**config.mk**
```make
export PLATFORM = ihp-sg13g2
export DESIGN_NAME = pc_unit
export DESIGN_NICKNAME = d
export VERILOG_FILES = /design/src/rtl/cpu_pkg.sv /design/src/rtl/npc_mux.sv /design/src/rtl/pc_unit.sv
export SDC_FILE = /design/constraint.sdc
export NUM_CORES = 1
export LEC_CHECK = 0
export BUFFER_PORTS_ARGS = -buffer_cell sg13g2_buf_2
export CORE_ASPECT_RATIO = 1.2
export CORE_MARGIN = 17
export CORE_UTILIZATION = 35
export DETAILED_ROUTE_END_ITERATION = 12
export GPL_TIMING_DRIVEN = 0
export SYNTH_ARGS = -nofsm -noshare
export SYNTH_HDL_FRONTEND = slang
export SYNTH_SLANG_ARGS = --single-unit
```
**constraint.sdc**
```tcl
create_clock -name clk -period 2.3 [get_ports clk]
set_clock_uncertainty 0.1 [all_clocks]
set_input_delay 0 -clock clk [delete_from_list [all_inputs] [get_ports clk]]
set_output_delay 0 -clock clk [all_outputs]
set_load 0.02 [all_outputs]
```
**src/rtl/cpu_pkg.sv**
```systemverilog
// Shared definitions for the fetch stage: next-PC select encodings,
// the internal next-PC source tag and the default address constants.
package cpu_pkg;

    // D-stage next-PC select encodings carried on br_sel
    typedef enum logic [1:0] {
        NPC_SEQ = 2'd0,
        NPC_BR  = 2'd1,
        NPC_J   = 2'd2,
        NPC_JR  = 2'd3
    } br_sel_e;

    // Which source actually drove npc this cycle
    typedef enum logic [2:0] {
        SRC_EXC    = 3'd0,
        SRC_ERET   = 3'd1,
        SRC_HOLD   = 3'd2,
        SRC_SEQ    = 3'd3,
        SRC_TARGET = 3'd4
    } npc_src_e;

    localparam logic [31:0] DEF_RESET_PC = 32'h0000_3000;
    localparam logic [31:0] DEF_EXC_VEC  = 32'h0000_4180;
    localparam logic [31:0] DEF_IM_BASE  = 32'h0000_3000;

endpackage

```
**src/rtl/npc_mux.sv**
```systemverilog
// Next-PC target computation and priority select for the fetch stage.
// Priority: exception, eret, stall hold, then the D-stage br_sel request.
module npc_mux
    import cpu_pkg::*;
#(
    parameter int              XLEN    = 32,
    parameter logic [XLEN-1:0] EXC_VEC = XLEN'(DEF_EXC_VEC)
) (
    input  logic [XLEN-1:0] pc,
    input  logic            stall,
    input  logic [1:0]      br_sel,
    input  logic            br_taken,
    input  logic [25:0]     imm,
    input  logic [XLEN-1:0] d_pc,
    input  logic [XLEN-1:0] rs_val,
    input  logic            exc_req,
    input  logic            eret_req,
    input  logic [XLEN-1:0] epc,
    output logic [XLEN-1:0] npc,
    output npc_src_e        src
);

    logic [XLEN-1:0] pc_plus4_s;
    logic [XLEN-1:0] d_pc_plus4_s;
    logic [XLEN-1:0] br_off_s;
    logic [XLEN-1:0] br_tgt_s;
    logic [XLEN-1:0] j_tgt_s;

    // Candidate targets, all modulo 2^XLEN
    always_comb begin
        pc_plus4_s   = pc + XLEN'(4);
        d_pc_plus4_s = d_pc + XLEN'(4);
        br_off_s     = {{(XLEN-18){imm[15]}}, imm[15:0], 2'b00};
        br_tgt_s     = d_pc_plus4_s + br_off_s;
        j_tgt_s      = {d_pc_plus4_s[XLEN-1:28], imm, 2'b00};
    end

    // Priority select of the next PC and tagging of its source
    always_comb begin
        npc = pc_plus4_s;
        src = SRC_SEQ;
        if (exc_req) begin
            npc = EXC_VEC;
            src = SRC_EXC;
        end else if (eret_req) begin
            npc = epc;
            src = SRC_ERET;
        end else if (stall) begin
            npc = pc;
            src = SRC_HOLD;
        end else begin
            case (br_sel)
                NPC_BR: begin
                    if (br_taken) begin
                        npc = br_tgt_s;
                        src = SRC_TARGET;
                    end else begin
                        npc = pc_plus4_s;
                        src = SRC_SEQ;
                    end
                end
                NPC_J: begin
                    npc = j_tgt_s;
                    src = SRC_TARGET;
                end
                NPC_JR: begin
                    npc = rs_val;
                    src = SRC_TARGET;
                end
                default: begin
                    npc = pc_plus4_s;
                    src = SRC_SEQ;
                end
            endcase
        end
    end

endmodule

```
**src/rtl/pc_unit.sv**
```systemverilog
// Fetch-stage program counter: PC register, delay-slot flag and redirect flag.
// Optional fetch address-error check enabled by defining PC_ADEL_CHECK_EN.
module pc_unit
    import cpu_pkg::*;
#(
    parameter int              XLEN     = 32,
    parameter logic [XLEN-1:0] RESET_PC = XLEN'(DEF_RESET_PC),
    parameter logic [XLEN-1:0] EXC_VEC  = XLEN'(DEF_EXC_VEC),
    parameter logic [XLEN-1:0] IM_BASE  = XLEN'(DEF_IM_BASE),
    parameter int              IM_WORDS = 4096
) (
    input  logic            clk,
    input  logic            reset,
    input  logic            stall,
    input  logic [1:0]      br_sel,
    input  logic            br_taken,
    input  logic [25:0]     imm,
    input  logic [XLEN-1:0] d_pc,
    input  logic [XLEN-1:0] rs_val,
    input  logic            exc_req,
    input  logic            eret_req,
    input  logic [XLEN-1:0] epc,
    output logic [XLEN-1:0] pc,
    output logic [XLEN-1:0] npc,
    output logic            f_bd,
    output logic            redir,
    output logic            f_adel
);

    logic [XLEN-1:0] pc_d, pc_q;
    logic            f_bd_d, f_bd_q;
    logic            redir_d, redir_q;
    npc_src_e        src_s;

    npc_mux #(
        .XLEN    (XLEN),
        .EXC_VEC (EXC_VEC)
    ) u_npc_mux (
        .pc       (pc_q),
        .stall    (stall),
        .br_sel   (br_sel),
        .br_taken (br_taken),
        .imm      (imm),
        .d_pc     (d_pc),
        .rs_val   (rs_val),
        .exc_req  (exc_req),
        .eret_req (eret_req),
        .epc      (epc),
        .npc      (npc),
        .src      (src_s)
    );

    // Next-state for PC, delay-slot and redirect flags; stall holds both flags
    always_comb begin
        pc_d    = npc;
        f_bd_d  = f_bd_q;
        redir_d = redir_q;
        case (src_s)
            SRC_EXC, SRC_ERET: begin
                f_bd_d  = 1'b0;
                redir_d = 1'b1;
            end
            SRC_HOLD: begin
                f_bd_d  = f_bd_q;
                redir_d = redir_q;
            end
            SRC_TARGET: begin
                f_bd_d  = 1'b1;
                redir_d = 1'b1;
            end
            SRC_SEQ: begin
                f_bd_d  = (br_sel != 2'd0);
                redir_d = 1'b0;
            end
            default: begin
                f_bd_d  = 1'b0;
                redir_d = 1'b0;
            end
        endcase
    end

    // Fetch-stage state registers with asynchronous reset
    always_ff @(posedge clk or posedge reset) begin
        if (reset) begin
            pc_q    <= RESET_PC;
            f_bd_q  <= 1'b0;
            redir_q <= 1'b0;
        end else begin
            pc_q    <= pc_d;
            f_bd_q  <= f_bd_d;
            redir_q <= redir_d;
        end
    end

    assign pc    = pc_q;
    assign f_bd  = f_bd_q;
    assign redir = redir_q;

`ifdef PC_ADEL_CHECK_EN
    // Window bounds widened by one bit so the upper limit cannot wrap
    localparam logic [XLEN:0] IM_LO = {1'b0, IM_BASE};
    localparam logic [XLEN:0] IM_HI = IM_LO + ((XLEN+1)'(IM_WORDS) << 2);

    // Fetch address error: misaligned or outside the instruction window
    always_comb begin
        f_adel = (pc_q[1:0] != 2'b00)
              || ({1'b0, pc_q} < IM_LO)
              || ({1'b0, pc_q} >= IM_HI);
    end
`else
    assign f_adel = 1'b0;
`endif

endmodule

```
==> out/qor_table.md <==
| Quantity | This run | Unit |
|---|---|---|
| Leakage | 1120 | nW |
| Number of antenna violations at the first check in global routing | 0 | - |
| Number of buffers on the longest clock path | 2 | - |
| # Taps | 0 | - |
| Post-synth design cell area | 0.0118 | mm^2 |
| Critical path data required time | 2.20 | ns |
| Die height | 235 | um |
| Violated checks | setup timing | - |
| Result of the run | complete, but fails checks | - |
| Critical path capture point type | primary output | - |
| Register bit total from synthesis | 34 | - |
| Non-Filler Instances | 1,446 | - |
| Number of I/O port buffers | 161 | - |
| Number of top-level pins | 197 | - |
| Share of post-route cells with drive strength above 1 | 0.210 | - |
| Pwr/cell area | 147 | mW/mm^2 |
| Pin count of the biggest net entering global routing | 9 | - |
| Sort of element at the start of the critical path | input port | - |
| Worst IR drop on VDD | 3.55 | mV |
| Final Hold Slack | 0.0246 | ns |
| Number of different library cells in the post-synthesis netlist | 40 | - |
| Root cell of the clock tree | buf_8 | - |
| Unrepaired setup endpoints after global routing | yes | - |
| Gate Count Post-Synth | 1,046 | - |
| Number of inserted diodes | 0 | - |
| Total half-perimeter wirelength after legalization and detailed placement | 35.8 | mm |
| Critical Path AT | 2.32 | ns |
| Layout fillers | 2,092 | - |
| Final routed DRC violation total | 0 | - |
| Number of max-cap violations | 0 | - |
| CTS clk-pin slew, worst paths | 0.03 | ns |
| Post-DRT Antenna Nets | 0 | - |
| Most instantiated cells after synthesis | o21ai_1 (115), nand2_1 (99), nor2_1 (92), a21oi_1 (83), buf_1 (71) | - |
| Hold WC Path Type | input port to register | - |
| Wire length on Metal4 | 5.20 | mm |
| Wirelength, routed | 45.7 | mm |
| Metal3 wire len | 19.3 | mm |
| Setup violations, final | 8 | - |
| Number of buffers added by the clock tree synthesis step | 9 | - |
| Clock period minus worst slack | 2.42 | ns |
| Pre-CTS WS | -0.808 | ns |
| Horizontal die dimension | 202 | um |
| H-tree levels | 3 | - |
| Tightest Pin Transition | 0.362 | ns |
| Max_slew headroom | 0.855 | - |
| Clock Latency Late Sink | 0.18 | ns |
| Cell accounting for the most synthesized area | dfrbpq_1 | - |
| Most frequent cell after synthesis | o21ai_1 | - |
| Sequential fraction of the synthesis area | 0.141 | - |
| Detailed-router iteration count before antenna repair | 5 | - |
| Number of hold violations in the final report | 0 | - |
| Initial detailed-routing violation count | 1,030 | - |
| Number of cells after detailed placement | 1,276 | - |
| Wire length of the first global-routing pass | 64.7 | mm |
| Area of the die | 0.0474 | mm^2 |
| Post-synthesis area per instance | 11.3 | um^2 |
| Share of Yosys cell area claimed by the top area cell type | 0.141 | - |
| Yosys Warn Count | 1 | - |
| Maximum clock rate | 413 | MHz |
| Maximum fanout encountered on the critical timing path | 7 | - |
| Post-route fraction of the period consumed by the critical path | 1.05 | - |
| Commonest register cell after synthesis | dfrbpq_1 | - |
| Number of max-fanout violations in the final report | 0 | - |
| Number of global-route vias before repair | 8,727 | - |
| Core Footprint | 0.0328 | mm^2 |
| Clock tree from TritonCTS | built | - |
| Clock sinks | 34 | - |
| DR vias | 9,730 | - |
| Leading post-synthesis cells by cell area | dfrbpq_1 (14%), o21ai_1 (8.8%), xnor2_1 (8.0%) | - |
| Setup WS post-layout | -0.124 | ns |
| Combined global-route utilization of all metal layers | 0.121 | - |
| Metal2 wire length | 21.1 | mm |
| Slew Limit Fails | 0 | - |
| Gr ovfl total | 0 | - |
| Per-cell routed wire length | 31.6 | um |
| Initial core utilization | 0.360 | - |
| Synthesis-to-layout area growth | 37.0 | % |
| Vias per cell | 6.73 | - |
| RD Place Congestion | 0.558 | - |
| Total number of placement rows | 52 | - |
| Synthesized Nets | 1,176 | - |
| Nets | 1,572 | - |
| Type of the worst setup path | input port to primary output | - |
==> report_power, final <==
part	switching, mW	total, mW	internal (mW)
logic	0.579	1.02	0.442
registers	0.0337	0.874	0.841
clock network	0.195	0.491	0.295
total	0.807	2.39	1.58
==> layout make-up <==
| cell class | instances | area [um^2] | share of cell area |
|---|---|---|---|
| Tie cell | 1 | 7.26 | 0.000449 |
| Buffer | 97 | 1130 | 0.0696 |
| Timing Repair Buffer | 391 | 3810 | 0.235 |
| Sequential cell | 34 | 1670 | 0.103 |
| Inverter | 57 | 318 | 0.0196 |
| Clock inverter | 6 | 32.7 | 0.00202 |
| Clock buffer | 9 | 212 | 0.0131 |
| Multi-Input combinational cell | 851 | 9000 | 0.557 |
==> cell usage in the layout, fill, tap and decap left out, drive strengths merged, types with 7 or more instances in the layout <==
master / instances
nor3: 58
mux2: 26
nand2b: 20
inv: 63
nand2: 100
or3: 10
nand4: 22
and4: 7
nor4: 30
nor2: 93
xor2: 18
nand3: 39
o21ai: 115
dlygate4sd3: 20
and2: 31
a21o: 19
xnor2: 65
buf: 477
a21oi: 86
or2: 9
a221oi: 39
dfrbpq: 34
nor2b: 17
a22oi: 30
==> metrics by stage <==
| stage | TNS, ns | area [um^2] | power, mW | util |
|---|---|---|---|---|
| 2_1_floorplan | 0 | 11800 | 1.42 | - |
| 3_3_place_gp | -3.61 | 13300 | 1.71 | 0.404 |
| 3_5_place_dp | -17.14 | 13800 | 1.75 | 0.419 |
| 4_1_cts | -0.0376 | 15200 | 2.31 | 0.463 |
| 5_1_grt | -1.74 | 16200 | 2.49 | 0.493 |
| 6_report | -0.334 | 16200 | 2.39 | 0.493 |
==> final timing paths <==
kind | start | to | slack [ns] | cells after the start
setup / recovery | d_pc[6] | npc[28] | -0.12 | 19
hold / removal | rs_val[1] | pc[1] | 0.02 | 5
setup reg to reg | pc[3] | pc[31] | 0.07 | 15
hold reg to reg | redir | redir | 0.20 | 2
max in group asynchronous | reset | pc[0] | 1.41 | 5
min in group asynchronous | reset | pc[20] | 0.06 | 3
==> critical path: stages <==
cell and delay (ns):
buf_4 0.09, buf_8 0.08, buf_1 0.11, nand4_1 0.19, nor3_2 0.19, xnor2_1 0.14, a22oi_1 0.10, o21ai_1 0.07
o21ai_1 0.14, a221oi_1 0.21, buf_4 0.15, buf_8 0.08, buf_1 0.08, buf_1 0.07, nor2b_1 0.04, mux2_2 0.13
mux2_1 0.12, a22oi_1 0.17, buf_2 0.16
==> routing by layer <==
metal   GRT usage  part of all wire  vias to the layer above
Metal5          0            0.0024                        -
Metal4     0.0129              0.11                       16
Metal3      0.180              0.42                      642
Metal2      0.307              0.46                     4562
Metal1          -                 -                     4510
==> kinds of logic (layout without fill, tap and decap cells) <==
logic type	after synthesis	count (layout)	share of synthesized area
and+or+nand+nor	453	453	0.349
AOI/OAI and AO/OA	289	289	0.252
buffers and inverters	160	560	0.116
xor gates and xnor gates	83	83	0.102
DFF	34	34	0.141
muxes	26	26	0.0403
other	1	1	0.000615
==> flip-flops by register name (all words and copies together), names as in the netlist <==
signal  count
pc         32
f_bd        1
redir       1
==> what timing repair did <==
item,in CTS,in global routing
setup buffers,60,90
hold buffers,20,0
hold endpoints to repair,20,0
endpoints found under the setup margin,39,26
pin swaps,45,75
gates resized for setup,67,58
No activity file was read; power rests on OpenSTA's default activity.
